--- config.mk ---
export PLATFORM = ihp-sg13g2
export DESIGN_NAME = pipeline_stage1
export DESIGN_NICKNAME = d
export VERILOG_FILES = /design/src/rtl/pipeline_pkg.sv /design/src/rtl/pipeline_stage1_len_decode.sv /design/src/rtl/pipeline_stage1.sv
export SDC_FILE = /design/constraint.sdc
export NUM_CORES = 1
export LEC_CHECK = 0
export BUFFER_PORTS_ARGS = -buffer_cell sg13g2_buf_1
export CORE_MARGIN = 20
export CORE_UTILIZATION = 49
export DETAILED_ROUTE_END_ITERATION = 12
export GPL_ROUTABILITY_DRIVEN = 0
export PLACE_DENSITY = 0.78
export SETUP_SLACK_MARGIN = 0.02
export SLEW_MARGIN = 40
export SYNTH_ARGS = -nofsm -noshare
export SYNTH_HDL_FRONTEND = slang
export SYNTH_SLANG_ARGS = --single-unit
--- constraint.sdc ---
create_clock -name ClockIn -period 0.9 [get_ports ClockIn]
set_input_delay 0 -clock ClockIn [delete_from_list [all_inputs] [get_ports ClockIn]]
set_output_delay 0 -clock ClockIn [all_outputs]
set_load 0.02 [all_outputs]
--- src/rtl/pipeline_pkg.sv ---
// Shared definitions for the CPU pipeline: stage-1 state encoding, the bubble
// opcode default and the opcode-length rule used by decode and trace logic.
package pipeline_pkg;

  localparam logic [7:0] NOP_OPCODE_DEFAULT = 8'h00;

  typedef logic [1:0] state_t;

  localparam state_t S_OPCODE = 2'd0;
  localparam state_t S_IMM_LO = 2'd1;
  localparam state_t S_IMM_HI = 2'd2;

  // Opcode bits [7:6] give the number of immediate bytes that follow.
  function automatic logic [1:0] imm_count(input logic [1:0] len_field);
    case (len_field)
      2'b01:   return 2'd1;
      2'b10:   return 2'd2;
      default: return 2'd0;
    endcase
  endfunction

endpackage

--- src/rtl/pipeline_stage1_len_decode.sv ---
// Combinational opcode-length decoder: top two opcode bits -> immediate bytes.
module pipeline_stage1_len_decode
  import pipeline_pkg::*;
(
  input  logic [1:0] len_field,
  output logic [1:0] count
);

  assign count = imm_count(len_field);

endmodule

--- src/rtl/pipeline_stage1.sv ---
// Pipeline stage 1: gathers 0-2 immediate bytes after each opcode and hands a
// complete instruction to stage 2. Optional macro PIPELINE_STAGE1_BUBBLE_COUNT_EN
// adds a saturating count of bubble cycles on Pipe1BubbleCount.
module pipeline_stage1
  import pipeline_pkg::*;
#(
  parameter int                DATA_W     = 8,
  parameter logic [DATA_W-1:0] NOP_OPCODE = DATA_W'(NOP_OPCODE_DEFAULT)
) (
  input  logic                ClockIn,
  input  logic                ResetIn,
  input  logic                BusRequest,
  input  logic                Flush,
  input  logic [DATA_W-1:0]   Pipe0In,
  input  logic [DATA_W-1:0]   MEMDATA,
  output logic                FetchSurpress,
  output logic [DATA_W-1:0]   Pipe1Out,
  output logic [2*DATA_W-1:0] Pipe1Imm,
  output logic                Pipe1Valid
`ifdef PIPELINE_STAGE1_BUBBLE_COUNT_EN
  ,
  output logic [15:0]         Pipe1BubbleCount
`endif
);

  state_t              state, state_d;
  logic [DATA_W-1:0]   opcode_q, opcode_d;
  logic [DATA_W-1:0]   imm_lo_q, imm_lo_d;
  logic [1:0]          remaining_q, remaining_d;
  logic [DATA_W-1:0]   out_d;
  logic [2*DATA_W-1:0] imm_d;
  logic                valid_d;
  logic [1:0]          len_count;

  pipeline_stage1_len_decode u_len_decode (
    .len_field (Pipe0In[DATA_W-1 -: 2]),
    .count     (len_count)
  );

  assign FetchSurpress = !ResetIn && (state != S_OPCODE);

  // NOTE: every variable gets a default at the top of the block so no path
  // leaves one unassigned, which would otherwise infer a latch.
  always_comb begin
    state_d     = state;
    opcode_d    = opcode_q;
    imm_lo_d    = imm_lo_q;
    remaining_d = remaining_q;
    out_d       = Pipe1Out;
    imm_d       = Pipe1Imm;
    valid_d     = Pipe1Valid;

    if (Flush) begin
      state_d = S_OPCODE;
      out_d   = NOP_OPCODE;
      imm_d   = '0;
      valid_d = 1'b0;
    end else if (!BusRequest) begin
      out_d   = NOP_OPCODE;
      imm_d   = '0;
      valid_d = 1'b0;
      case (state)
        S_OPCODE: begin
          opcode_d    = Pipe0In;
          imm_lo_d    = '0;
          remaining_d = len_count;
          if (len_count == 2'd0) begin
            out_d   = Pipe0In;
            valid_d = 1'b1;
          end else begin
            state_d = S_IMM_LO;
          end
        end
        S_IMM_LO: begin
          imm_lo_d = MEMDATA;
          if (remaining_q == 2'd1) begin
            out_d       = opcode_q;
            imm_d       = {{DATA_W{1'b0}}, MEMDATA};
            valid_d     = 1'b1;
            remaining_d = 2'd0;
            state_d     = S_OPCODE;
          end else if (remaining_q == 2'd2) begin
            remaining_d = 2'd1;
            state_d     = S_IMM_HI;
          end else begin
            remaining_d = 2'd0;
            state_d     = S_OPCODE;
          end
        end
        S_IMM_HI: begin
          // Only a two-byte opcode can legally reach here; anything else is dropped.
          if (remaining_q == 2'd1) begin
            out_d   = opcode_q;
            imm_d   = {MEMDATA, imm_lo_q};
            valid_d = 1'b1;
          end
          remaining_d = 2'd0;
          state_d     = S_OPCODE;
        end
        default: begin
          remaining_d = 2'd0;
          state_d     = S_OPCODE;
        end
      endcase
    end
  end

  // NOTE: state registers use non-blocking assignments so every flop samples
  // the pre-edge values regardless of statement order.
  always_ff @(posedge ClockIn) begin
    if (ResetIn) begin
      state       <= S_OPCODE;
      opcode_q    <= NOP_OPCODE;
      imm_lo_q    <= '0;
      remaining_q <= 2'd0;
      Pipe1Out    <= NOP_OPCODE;
      Pipe1Imm    <= '0;
      Pipe1Valid  <= 1'b0;
    end else begin
      state       <= state_d;
      opcode_q    <= opcode_d;
      imm_lo_q    <= imm_lo_d;
      remaining_q <= remaining_d;
      Pipe1Out    <= out_d;
      Pipe1Imm    <= imm_d;
      Pipe1Valid  <= valid_d;
    end
  end

`ifdef PIPELINE_STAGE1_BUBBLE_COUNT_EN
  // Flush does not clear the count; only reset does.
  always_ff @(posedge ClockIn) begin
    if (ResetIn) begin
      Pipe1BubbleCount <= 16'h0000;
    end else if (!BusRequest && !valid_d && (Pipe1BubbleCount != 16'hFFFF)) begin
      Pipe1BubbleCount <= Pipe1BubbleCount + 16'h0001;
    end
  end
`endif

endmodule

**Word-level counts from Yosys, hierarchy flattened**

Cells that the tools add are included.

- Input port bits: 20
- Bits in registers: 45
- Bits in latches: 0
- Memories: 0
- Memory bits (read-only): 0
- Bits in writable memories: 0
- Output and inout port bits: 26

- Shift operators: 0
- Bitwise logic cells: 2
- Reductions and logical operators: 12
- Add/subtract/negate cells: 0
- Mux-type cells: 18
- Eq/ne operators: 7
- Div/mod/pow operators: 0
- Order comparisons: 0
- Multipliers: 0

Operators with widths:

| kind | number |
|---|---|
| $pmux 16 s2 | 1 |
| $pmux 8 s2 | 2 |
| $mux 8 | 3 |
| $mux 16 | 1 |
| $pmux 2 s2 | 3 |
| $eq 2x1->1 const B | 3 |
| $eq 2x2->1 const B | 3 |
| $mux 2 | 3 |
| $reduce_and 3->1 | 2 |
| $logic_not 2->1 | 2 |
| $mux 1 | 4 |
| $reduce_and 2->1 | 2 |
| $reduce_bool 2->1 | 2 |
| $reduce_or 2->1 | 2 |
| $ne 2x2->1 const B | 1 |
| $not 1->1 | 2 |
| $pmux 1 s2 | 1 |
| $logic_and 1x1->1 | 1 |
| $logic_not 1->1 | 1 |

**Logic depth before layout (Yosys ltp)**

Gate-level depths: netlist of run 1.

- Depth after elaboration: 5
- Depth in mapped cells: 6

**Modules after synthesis**

Synthesis of run 1 repeated with hierarchy kept, for this count alone.

- Cell total of the unflattened synthesis: 198
- Area total of the unflattened synthesis: 3,667.8 um2

By module, submodules not included:

| module | sequential area each (um2) | area an instance (um2) | instances | cells each |
|---|---|---|---|---|
| pipeline_stage1 | 2,204.5 | 3,649.7 | 1 | 196 |
| pipeline_stage1_len_decode | 0.0 | 18.1 | 1 | 2 |

**Least setup slack after synthesis of run 1**

OpenSTA, ideal clock, no wires.

- Path kind: register -> register
- From: reg state[1]
- To: reg Pipe1Out[6]
- Data arrival time: 0.717 ns
- Stages on the path, launching flop included: 6
- Path buffers: 1
- Clock period less this slack: 0.856 ns
- Setup slack: 0.044 ns
- Cell sequence: dfrbpq_1 buf_8 nand2b_2 a21oi_2 nand2_1 a221oi_1

- Longest elaborated chain between the ends: 3

Ends and longest elaborated chain:

| item | line | RTL |
|---|---|---|
| from (decl) | pipeline_stage1.sv:26 | `state_t state, state_d;` |
| from (signal assigned) | pipeline_stage1.sv:120 | `state <= state_d;` |
| $eq 2x2->1 / $eq 2x1->1 (equally long branches) | pipeline_stage1.sv:62 | `case (state)` |
| $reduce_or 2->1 (no line) | -- |  |
| $pmux 8 s2 (*) | pipeline_stage1.sv:62 |  |
| to (signal assigned) | pipeline_stage1.sv:124 | `Pipe1Out <= out_d;` |
| to (decl) | pipeline_stage1.sv:17 | `output logic [DATA_W-1:0] Pipe1Out,` |

Every way passes the cells marked *; elsewhere a longest branch is shown, timed or not.
A chain may end at the register's enable or synchronous reset.

**Worst setup path after layout of run 1**

- From: reg state[1]
- To: reg imm_lo_q[0]

- Longest elaborated chain between the ends: 3

Ends and longest elaborated chain:

| item | line | RTL |
|---|---|---|
| $eq 2x1->1 / $logic_not 2->1 (equally long branches) | pipeline_stage1.sv:62 |  |
| $reduce_bool 2->1 (no line) | -- |  |
| $reduce_and 3->1 (no line) | -- |  |
| to (signal assigned) | pipeline_stage1.sv:122 | `imm_lo_q <= imm_lo_d;` |
| to (decl) | pipeline_stage1.sv:28 | `logic [DATA_W-1:0] imm_lo_q, imm_lo_d;` |

Parallel ways exist; a longest one is shown, timed or not.

==> results.md, run 1 <==
Outcome:
- The run finished, with violations left.
- The final reports fail on negative setup slack.

Global route:
- The maximum number of pins on one net before global-route repair is 9.
- The number of global-route vias before repair came to 1,972.
- The initial antenna violation count is 0.
- The final global-route overflow total is 0.
- The first-pass GRT wire length is 12,400 µm.
- The aggregate global-route resource usage is 7.00%.

Power:
- The analysis attributes to net switching a power of 0.623 mW.
- The combinational cell fraction of total power is 7.7%.
- The switching portion of total power is 16.1%.
- The largest vdd supply drop is 9340 µV.
- The clock network is responsible for 21.0% of the overall power.
- The total power density per cell area is 744 mW/mm².
- Internal power comes to 3.25 mW.
- The overall power after layout is 3.87 mW.
- The static leakage power is 157 nW.
- Per report_power, the sequential group accounts for 71.3% of the total.

Critical path:
- The data arrival time of the critical path is 1.06 ns.
- The type of destination of the critical path is a flop.
- For the worst setup path, the data required time is 1.01 ns.
- The setup path with the least slack is of type flop to flop.
- The capturing element of the worst setup path is imm_lo_q[0].
- The reg-to-reg critical path startpoint is state[1].
- Walking the worst path, the cells encountered are nand2b_2 > buf_4 > nor2_2 > a22oi_1 > nor2_1.
- The critical path starts at state[1].
- STA classifies the critical path startpoint as a flop.
- For the worst flop-to-flop path, the logic depth is 5.
- The largest incremental delay on the critical path is 0.22 ns.
- The worst-path cell with the longest stage delay is sg13g2_dfrbpq_2.
- The end of the worst register-to-register path is imm_lo_q[0].
- Along the worst path, the maximum fanout reaches 8.
- The reg-to-reg setup timing slack is -0.06 ns.

Synth:
- Counting every instance in the synthesized netlist gives 208.
- For this run, the register share of the synthesized area comes to 59.0%.
- In the synthesized netlist the dominant register cell turns out to be sg13g2_dfrbpq_1.
- The synthesized design contains 45 register bits.
- By area the synthesized netlist is led by sg13g2_dfrbpq_1 59%, sg13g2_a22oi_1 7.3%, sg13g2_nand2_1 5.2%.
- Counting instances in the post-synthesis netlist gives the leading cell types as 45 x sg13g2_dfrbpq_1, 27 x sg13g2_nand2_1, 25 x sg13g2_a22oi_1, 22 x sg13g2_nor2_1, 18 x sg13g2_a21oi_1.
- The area share of the largest cell type after synthesis is 59.0%.
- The count of synthesis-stage warnings from yosys is 1.
- Summed over all instances, the cell type with the most area after synthesis is sg13g2_dfrbpq_1.
- The most instantiated library cell after synthesis is sg13g2_dfrbpq_1.
- The post-synthesis instance area is 0.00374 mm².
- In this run, distinct cell masters in the synthesized netlist total 25.
- The average cell area after synthesis is 18.0 µm².

CTS:
- The clock tree from TritonCTS is done.
- The cell sitting at the root of the clock tree is a sg13g2_buf_4.
- The number of clock buffers added by TritonCTS is 9.
- Clock-pin slew was measured on the worst setup and hold paths at 0.05 ns.
- The longest clock path from root to sink contains 2 buffers.
- The number of sinks on the clock net is 45.
- The clock network latency to the later pin of the worst-skew pair is 0.23 ns.
- The H-tree was split into 3 levels.

Timing:
- The max-fanout violation count came to 0.
- The worst clock skew on the final layout is 0.00601 ns.
- Subtracting the final worst setup slack from the clock period gives 0.955 ns.
- The total of endpoints with negative setup slack in the final report is 33.
- The share of the clock period used by the worst path is 106%.
- The worst slew margin relative to its limit is 92.2%.
- In the post-route analysis, the smallest setup slack over all paths is -0.0555 ns.
- Setup repair after global routing could not meet its margin everywhere.
- Based on the critical path, the design can be clocked at up to 1050 MHz.
- The number of pins with negative max-slew slack in the final report is 0.
- The count of final hold-check violations is 0.
- The transition at the pin with the smallest max-transition slack is 0.196 ns.

Floorplanning:
- The row count is 22.
- The die outline area is 0.0162 mm².
- The die is 127 µm tall.
- 46 I/O pins were placed.
- Across the placement rows, the number of tap cells is 0.
- The effective utilization at floorplan is 51.7%.
- The core area is 0.00722 mm².
- Measured along the x axis, the die boundary spans 127 µm.

Detailed routing:
- The final route contains 1,959 vias.
- The routed design has 8340 µm of wire.
- The post-detailed-route DRC marker count is 0.
- The count of nets left with antenna violations once routing finished came out at 0.
- The number of search-and-repair iterations in the first detailed-routing pass is 4.
- The number of vias per cell is 5.53.
- The average wire per cell in the routed design is 23.5 µm.
- The detailed router's first-iteration violation count is 107.

Final layout:
- The number of antenna diodes in the final layout is 0.
- Summing all flip-flop and latch instances after layout gives 0.00221 mm².
- The finished cells cover 0.00520 mm².
- The ratio of cells with drive above 1 in the final layout is 19.2%.
- The area growth from synthesis to layout is 39.0%.
- The multi-input combinational cells in the finished layout cover a total of 0.00153 mm².
- The final layout net count is 373.
- Counting the fill cells in the layout gives 325.

Place:
- The detailed-placement wirelength estimate is 5880 µm.
- Once placement finished, the instance area stood at 0.00452 mm².
- The number of buffer cells added on primary ports is 45.

Worst hold path:
- The path category of the worst min-delay check is input port to flop.

Flow run:
- The number of max-cap violations is 0.
layout make-up:
type / instances / area share, %
clock buffer: 9 / 2.51
inverter: 3 / 0.314
sequential: 45 / 42.5
multi-input combinational: 144 / 29.5
clock inverter: 3 / 0.314
tie: 45 / 6.28
timing repair buffer: 105 / 18.6
through the flow:
stage	hold slack, ns	setup WS [ns]	setup TNS [ns]	std cells	util (%)
2_1_floorplan	0.106	0.0444	0	252	-
3_3_place_gp	0.188	-0.0239	-0.0846	316	62.6
3_5_place_dp	0.188	-0.0693	-0.558	316	62.6
4_1_cts	0.00234	-0.0304	-0.156	346	69.4
5_1_grt	0.0180	-0.105	-2.65	354	71.9
6_report	0.00665	-0.0555	-0.739	354	71.9
flip-flops by register name (all words and copies together), names as in the netlist:
signal	count
opcode_q	8
state	2
Pipe1Out	8
imm_lo_q	8
remaining_q	2
Pipe1Imm	16
Pipe1Valid	1
power by group through the flow:
stage,Combinational (mW),Sequential (mW),Clock [mW]
floorplan,0.123,2.80,0
global placement,0.213,2.79,0
detailed placement,0.215,2.79,0
CTS,0.261,2.75,0.840
global route,0.324,2.75,0.917
finish,0.297,2.76,0.814
cells by family (layout without fill, tap and decap cells):
group	count (synthesis)	after routing	synth area share [%]
other	1	45	0.194
flip-flops	45	45	59.0
AND/OR/NAND/NOR	89	89	20.3
AO/OA/AOI/OAI	55	55	16.0
buffers and inverters	18	120	4.47
per-layer routing:
layer	part of all wire [%]	GRT usage, %	vias up	routed length (µm)
Metal3	39	9.88	51	3290
Metal5	0	0	-	0
Metal1	-	-	1020	-
Metal4	4.5	0.0589	0	375
Metal2	56	19.3	888	4670
layout by cell type, fill, tap and decap left out:
| master | n |
|---|---|
| sg13g2_a21oi_1 | 7 |
| sg13g2_a21oi_2 | 12 |
| sg13g2_a221oi_1 | 9 |
| sg13g2_a22oi_1 | 25 |
| sg13g2_and2_1 | 1 |
| sg13g2_buf_1 | 75 |
| sg13g2_buf_2 | 11 |
| sg13g2_buf_4 | 11 |
| sg13g2_buf_8 | 2 |
| sg13g2_dfrbpq_1 | 43 |
| sg13g2_dfrbpq_2 | 2 |
| sg13g2_dlygate4sd3_1 | 15 |
| sg13g2_inv_1 | 6 |
| sg13g2_nand2_1 | 13 |
| sg13g2_nand2_2 | 14 |
| sg13g2_nand2b_1 | 5 |
| sg13g2_nand2b_2 | 3 |
| sg13g2_nor2_1 | 20 |
| sg13g2_nor2_2 | 3 |
| sg13g2_nor2b_1 | 10 |
| sg13g2_nor2b_2 | 2 |
| sg13g2_nor3_1 | 7 |
| sg13g2_nor3_2 | 4 |
| sg13g2_nor4_2 | 3 |
| sg13g2_o21ai_1 | 2 |
| sg13g2_or2_1 | 3 |
| sg13g2_or3_2 | 1 |
| sg13g2_tiehi | 45 |
how the worst min path moves through the flow:
stage	from	to	depth (start not counted)
2_1_floorplan	Pipe0In[0]	opcode_q[0]	2
3_3_place_gp	Pipe0In[3]	opcode_q[3]	3
3_5_place_dp	Pipe0In[4]	opcode_q[4]	3
4_1_cts	MEMDATA[3]	Pipe1Imm[11]	3
5_1_grt	MEMDATA[3]	Pipe1Imm[11]	3
6_report	MEMDATA[3]	Pipe1Imm[11]	3
what timing repair did:
action,CTS,global route
hold buffers,15,0
hold endpoints to repair,17,0
pin swaps,16,18
setup buffers,3,8
setup endpoints to repair,35,44
gates resized for setup,15,28
critical path, delay by kind of cell (launching register included):
family | cells | cell delay [ns]
simple gates | 3 | 0.37
flops | 1 | 0.22
compound gates | 1 | 0.15
buf+inv | 1 | 0.10
Power figures use the tool's default switching activity.
==> inputs of run 2 (changes only) <==
Clock period 0.9 ns to 0.8 ns, I/O delays scaled along.
==> run 2 against run 1 <==
  * The flow still finishes with violations (negative setup slack)
  * Sequential share of layout area grew 1.0 points
  * Worst hold slack barely moved
  * Sequential power rose by 12%
  * Flip-flop and latch count unchanged
  * Fmax rose by 4.4%
  * Core utilization down 1.7 points
  * Critical path depth unchanged
  * Design area shrank 2.3%
  * Register-to-register slack got worse by 0.06 ns
  * Largest cell class unchanged
==> results.md, run 2 (synthesis results as in run 1) <==
Timing:
- The total of endpoints with negative setup slack in the final report is 45.
- The share of the clock period used by the worst path is 114%.
- Final hold analysis gives a worst-case slack of 0.00617 ns.
- The number of pins with negative max-slew slack in the final report is 0.
- Setup repair after global routing could not meet its margin everywhere.
- For the pin with the worst max-slew slack, the measured transition is 0.176 ns.
- The minimum clock period after layout is 0.915 ns.
- Setup slack on the critical path of the routed design comes to -0.115 ns.
- The max-fanout violation count is 0.
- The count of final hold-check violations came to 0.
- Headroom to the max-slew limit came out at 93.0%.
- The clock arrives with 0.00837 ns of skew.
- The maximum clock frequency is 1090 MHz.

Power:
- The part of the power in registers is 71.6%.
- IR analysis of the VDD net gives a maximum drop of 5610 µV.
- The share of total power dissipated in the clock network is 21.2%.
- The internal portion of the total power is 3.65 mW.
- For this design the static power due to leakage is 159 nW.
- Dividing total power by cell area gives a power density of 854 mW/mm².
- The net load switching power is 0.686 mW.
- In this run, the combinational gates consume 7.3% of the power.
- The switching portion of total power is 15.8%.

Critical path:
- The number of cells on the worst reg-to-reg path is 5.
- The setup path with the least slack is of type flop to flop.
- Along the worst path, the maximum fanout reaches 7.
- For flop-to-flop paths, the worst setup slack is -0.12 ns.
- STA puts the critical path data required time at 0.90 ns.
- The worst register-to-register path begins at state[1].
- The end of the worst register-to-register path is Pipe1Out[3].
- The worst setup path is captured at a flop.
- STA classifies the critical path startpoint as a flop.
- For the worst setup path, the data arrival time is 1.01 ns.

Floorplanning:
- The die height is 127 µm.
- From left edge to right edge, the die measures 127 µm.
- The die covers 0.0162 mm².
- The row count is 22.
- The initial utilization of the core area, before any placement, comes to 51.7%.
- The number of ports placed on the die boundary is 46.
- Tap insertion was completed with 0 tapcells.
- The core area is 0.00722 mm².

CTS:
- The clock passes through at most 2 buffers.
- The root buffer selected by CTS is sg13g2_buf_4.
- The clock tree from TritonCTS is done.
- The number of clock buffers added by TritonCTS is 9.
- Clock-pin slew was measured on the worst setup and hold paths at 0.05 ns.
- At the later pin of the worst-skew pair, clock insertion delay measures 0.23 ns.
- The clock drives 45 sinks.
- The number of levels the H-tree was split into is 3.

Flow run:
- The number of max-cap violations is 0.

Detailed routing:
- The number of vias per cell is 5.41.
- Dividing the detail-routed wire length by the instance count gives 21.9 µm.
- The wire length on Metal4 is 189 µm.
- The post-detailed-route DRC marker count is 0.
- For this block, wires on Metal2 add up to 4150 µm.
- The antenna violation net count after detailed routing is 0.
- The post-detailed-routing wire length is 7650 µm.
- The wire length on Metal3 is 3310 µm.
- The first detailed-routing pass took 4 iterations.
- The detailed router placed 1,892 vias in this run.
- For this block, the initial DRC count from the detailed router was 97.

Outcome:
- The final reports fail on negative setup slack.
- The flow ran to the end, but the final reports show violations.

Global route:
- The first global-routing pass estimated 12,000 µm of wire.
- The initial antenna violation count is 0.
- The final global-route overflow total is 0.
- Entering global routing, the biggest net connects 9 pins.
- The aggregate global-route resource usage is 6.68%.
- The number of global-route vias before repair is 1,956.

Worst hold path:
- The start point of the worst min-delay path is MEMDATA[0].
- Counting instances, the worst hold path has a depth of 3.
- The min-delay analysis places its worst path in the category input port to flop.
- The path with the worst hold slack has its endpoint at Pipe1Imm[8].

Final layout:
- The register bank with the most flops is Pipe1Imm.
- The area growth from synthesis to layout is 35.8%.
- The ratio of cells with drive above 1 in the final layout is 15.1%.
- The flip-flop count of the largest register, all copies and words added is 16.
- The top cell types in the final layout, fill and taps aside, are 72 x sg13g2_buf_1, 45 x sg13g2_tiehi, 43 x sg13g2_dfrbpq_1.
- The count of inserted antenna diode cells is 0.
- For this run, the post-layout net count is 369.
- The most common cell after layout, fill and taps aside is sg13g2_buf_1.

Place:
- Buffers placed on the I/O ports in this run total 45.
- Timing analysis after detailed placement gives a worst setup slack of -0.150 ns.
- The detailed-placement wirelength estimate is 5810 µm.
==> run 2: changes by cell type in the layout (fill, tap and decap cells not counted) <==
| cell | change |
|---|---|
| sg13g2_nand2b_1 | +2 |
| sg13g2_buf_4 | -2 |
| sg13g2_buf_8 | +3 |
| sg13g2_a21oi_2 | -8 |
| sg13g2_nand2b_2 | -2 |
| sg13g2_buf_2 | +3 |
| sg13g2_a21oi_1 | +8 |
| sg13g2_nand2_2 | -9 |
| sg13g2_nand2_1 | +9 |
| sg13g2_dlygate4sd3_1 | -5 |
| sg13g2_buf_1 | -3 |
==> run 2: layout make-up <==
class / count / area, µm²
repair buffers: 101 / 931
multi-input cells: 144 / 1450
inverters: 3 / 16.3
tie cells: 45 / 327
clock buffers: 9 / 131
clock inverters: 3 / 16.3
fillers: 355 / 2150
flip-flops and latches: 45 / 2210
==> run 2: how the worst max path moves through the flow <==
stage,start,end,cells after the start
after floorplan,state[1],Pipe1Out[6],5
after global placement,state[1],Pipe1Imm[5],5
after detailed placement,state[1],Pipe1Imm[0],5
after CTS,remaining_q[1],Pipe1Imm[15],5
after global routing,state[1],Pipe1Out[4],5
final,state[1],Pipe1Out[3],5
==> run 2: timing repair <==
| action | CTS | global route |
|---|---|---|
| pin swaps | 15 | 15 |
| cloned | 0 | 0 |
| hold buffers | 9 | 1 |
| setup buffers | 5 | 1 |
| endpoints found under the setup margin | 46 | 46 |
| endpoints found under the hold margin | 9 | 1 |
| resized for setup | 23 | 3 |
==> run 2: metrics by stage <==
stage,util [%],setup TNS [ns],power (mW),instance area [µm²],std cells
after floorplan,-,-0.748,3.28,4080,252
after global placement,63.8,-2.71,3.39,4610,321
final,70.2,-2.54,4.33,5070,350
after global routing,70.2,-5.27,4.45,5070,350
after CTS,69.8,-1.99,4.32,5040,348
after detailed placement,63.9,-3.82,3.40,4610,322
==> run 2: power by group through the flow <==
stage | Combinational (mW) | Clock [mW] | Sequential [mW]
floorplan | 0.139 | 0 | 3.15
global placement | 0.256 | 0 | 3.14
detailed placement | 0.260 | 0 | 3.14
CTS | 0.300 | 0.922 | 3.10
global route | 0.346 | 1.01 | 3.10
finish | 0.314 | 0.917 | 3.10
==> run 2: worst max-delay path: stages (launching register included) <==
cell and delay [ns]:
sg13g2_dfrbpq_2 0.21, sg13g2_buf_1 0.08, sg13g2_nor4_2 0.18, sg13g2_buf_8 0.12, sg13g2_a221oi_1 0.08, sg13g2_nor3_1 0.11
==> run 2: per-layer routing <==
layer,track usage (%),vias to the layer above,share of wire [%]
Metal5,0,-,0.065
Metal4,0,2,2.5
Metal2,17.2,842,54
Metal1,-,1007,-
Metal3,10.4,41,43
==> inputs of run 3 (changes only) <==
Settings changed: CORE_UTILIZATION 49 to 45, PLACE_DENSITY 0.78 to 0.73.
==> run 3 against run 2 <==
  * The flow still finishes with violations (negative setup slack)
  * Critical path depth unchanged
  * Worst hold slack hardly changed
  * Flip-flop and latch count did not move
  * Via count shrank 2.2%
  * Fmax rose by 0.49%
  * Core utilization decreased by 4.5 points
  * Clock-buffer cell count is the same
  * First-iteration DRC count fell by 15%
  * Global-route usage down 0.50 points
  * Design area rose by 2.1%
==> results.md, run 3 (synthesis results as in run 1) <==
Outcome:
- The flow ran to the end, but the final reports show violations.
- The checks that failed: negative setup slack.

Detailed routing:
- The routed design has 7740 µm of wire.
- After detailed routing, the number of vias per cell comes to 5.33.
- The count of nets left with antenna violations once routing finished came out at 0.
- The detailed router's first-iteration violation count is 82.
- The detailed router placed 1,851 vias in this run.
- The post-detailed-route DRC marker count is 0.
- The number of search-and-repair iterations in the first detailed-routing pass is 4.
- Dividing the detail-routed wire length by the instance count gives 22.3 µm.

Global route:
- The maximum number of pins on one net before global-route repair is 9.
- The number of global-route vias before repair is 1,948.
- The initial antenna violation count is 0.
- The aggregate global-route resource usage is 6.18%.
- After global routing the overflow that remains totals 0.
- The first global-routing pass estimated 11,900 µm of wire.

Place:
- Port buffering added 45 buffers.
- The placed instances occupy a cell area of 0.00459 mm².
- The detailed-placement wirelength estimate is 5760 µm.

Timing:
- The max-fanout violation count is 0.
- The worst clock skew on the final layout is 0.0104 ns.
- The share of the clock period used by the worst path is 114%.
- The minimum clock period after layout is 0.911 ns.
- Setup repair after global routing could not meet its margin everywhere.
- The transition at the pin with the smallest max-transition slack is 0.231 ns.
- Setup violations remaining at the end of the flow were counted as 45.
- The count of final hold-check violations is 0.
- The worst slew margin relative to its limit is 90.8%.
- Derived from the worst setup path, the maximum achievable clock frequency is 1100 MHz.
- The number of pins with negative max-slew slack in the final report is 0.
- The final critical-path setup slack is -0.111 ns.
- The worst hold slack is 0.00568 ns.

Floorplanning:
- The number of ports placed on the die boundary is 46.
- The row count is 23.
- The core region is 0.00789 mm².
- Tap insertion was completed with 0 tapcells.
- The die height is 131 µm.
- The chip width is 131 µm.
- For this configuration, the core starts out at a cell density of 47.4%.
- The floorplan step defined a die boundary enclosing 0.0172 mm².

Critical path:
- The number of cells on the worst reg-to-reg path is 5.
- The worst-path cell with the longest stage delay is sg13g2_dfrbpq_2.
- The critical path goes through nand2b_2 > buf_1 > nor2_2 > a22oi_1 > nor2_1.
- The critical path is of the flop to flop type.
- Data on the critical path is required at its endpoint by 0.90 ns.
- The worst-path maximum fanout is 8.
- The data arrival time of the critical path is 1.01 ns.
- The type of destination of the critical path is a flop.
- The largest incremental delay on the critical path is 0.21 ns.
- The launching element type of the critical path is a flop.

Final layout:
- The register bank with the most flops is Pipe1Imm.
- The count of inserted antenna diode cells is 0.
- The most common cell after layout, fill and taps aside is sg13g2_buf_1.
- The post-route netlist has 21.0% of its cells at a drive strength greater than 1.
- The library cells used most frequently in the layout, excluding fill and tap cells, are 68 x sg13g2_buf_1, 45 x sg13g2_tiehi, 43 x sg13g2_dfrbpq_1.
- The flip-flop count of the largest register, all copies and words added is 16.
- The area growth from synthesis to layout is 38.6%.
- The final layout net count is 366.
- The area of all placed cells without fillers is 0.00518 mm².

Worst hold path:
- The cell depth of the worst hold path is 3.
- The min-delay analysis places its worst path in the category input port to flop.

Power:
- The overall power after layout is 4.37 mW.
- In this run the static leakage power is 195 nW.
- For this design the ratio of total power to cell area is 843 mW/mm².
- The worst-case IR drop observed on VDD is 8560 µV.

CTS:
- The maximum clock insertion buffer count is 2.
- The clock transition at the registers of the reported paths is 0.05 ns.
- The root buffer selected by CTS is sg13g2_buf_4.
- The number of levels the H-tree was split into is 3.
- For this design, the sink count on the clock tree is 45.
- The clock tree from TritonCTS is done.
- In this run, CTS created clock tree buffers numbering 9.
- The clock network latency to the later pin of the worst-skew pair is 0.24 ns.

Flow run:
- The number of max-cap violations is 0.
-- run 3: worst paths after layout --
check	startpoint	to	slack [ns]
min	MEMDATA[3]	Pipe1Imm[11]	0.006
max	state[1]	imm_lo_q[5]	-0.11
min reg2reg	imm_lo_q[6]	Pipe1Imm[6]	0.29
max reg2reg	state[1]	imm_lo_q[5]	-0.11
-- run 3: through the flow --
stage / cells / TNS [ns] / worst slack, ns / utilization, %
floorplan: 252 / -0.748 / -0.0511 / -
global placement: 319 / -2.03 / -0.0921 / 58.2
detailed placement: 319 / -2.92 / -0.115 / 58.2
CTS: 345 / -2.46 / -0.0886 / 63.9
global route: 347 / -5.03 / -0.157 / 65.7
finish: 347 / -2.79 / -0.111 / 65.7
-- run 3: layout make-up --
cell class,instances,area (µm²)
repair buffers,98,954
multi-input cells,144,1530
tie cells,45,327
clock buffers,9,131
clock inverters,3,16.3
inverters,3,16.3
fillers,395,2710
flip-flops and latches,45,2210
-- run 3: critical path, delay by kind of cell (launching register included) --
kind / cells / cell delay, ns
and+or+nand+nor: 3 / 0.36
buffers and inverters: 1 / 0.09
DFF: 1 / 0.21
AOI/OAI and AO/OA: 1 / 0.12
-- run 3: power by group --
part           switching (mW)  internal [mW]
logic                   0.184          0.144
clock network           0.514          0.425
registers              0.0175           3.08
total                   0.715           3.65
-- run 3: metal layers --
metal / track usage (%) / wire, µm
Metal2: 15.8 / 4140
Metal3: 9.70 / 3350
Metal4: 0 / 248
Metal5: 0 / 0
-- run 3: what timing repair did --
item	4_1_cts	5_1_grt
endpoints found under the hold margin	15	0
resized for setup	24	24
pin swaps	12	17
setup buffers	3	2
setup endpoints to repair	46	46
hold buffers	12	0
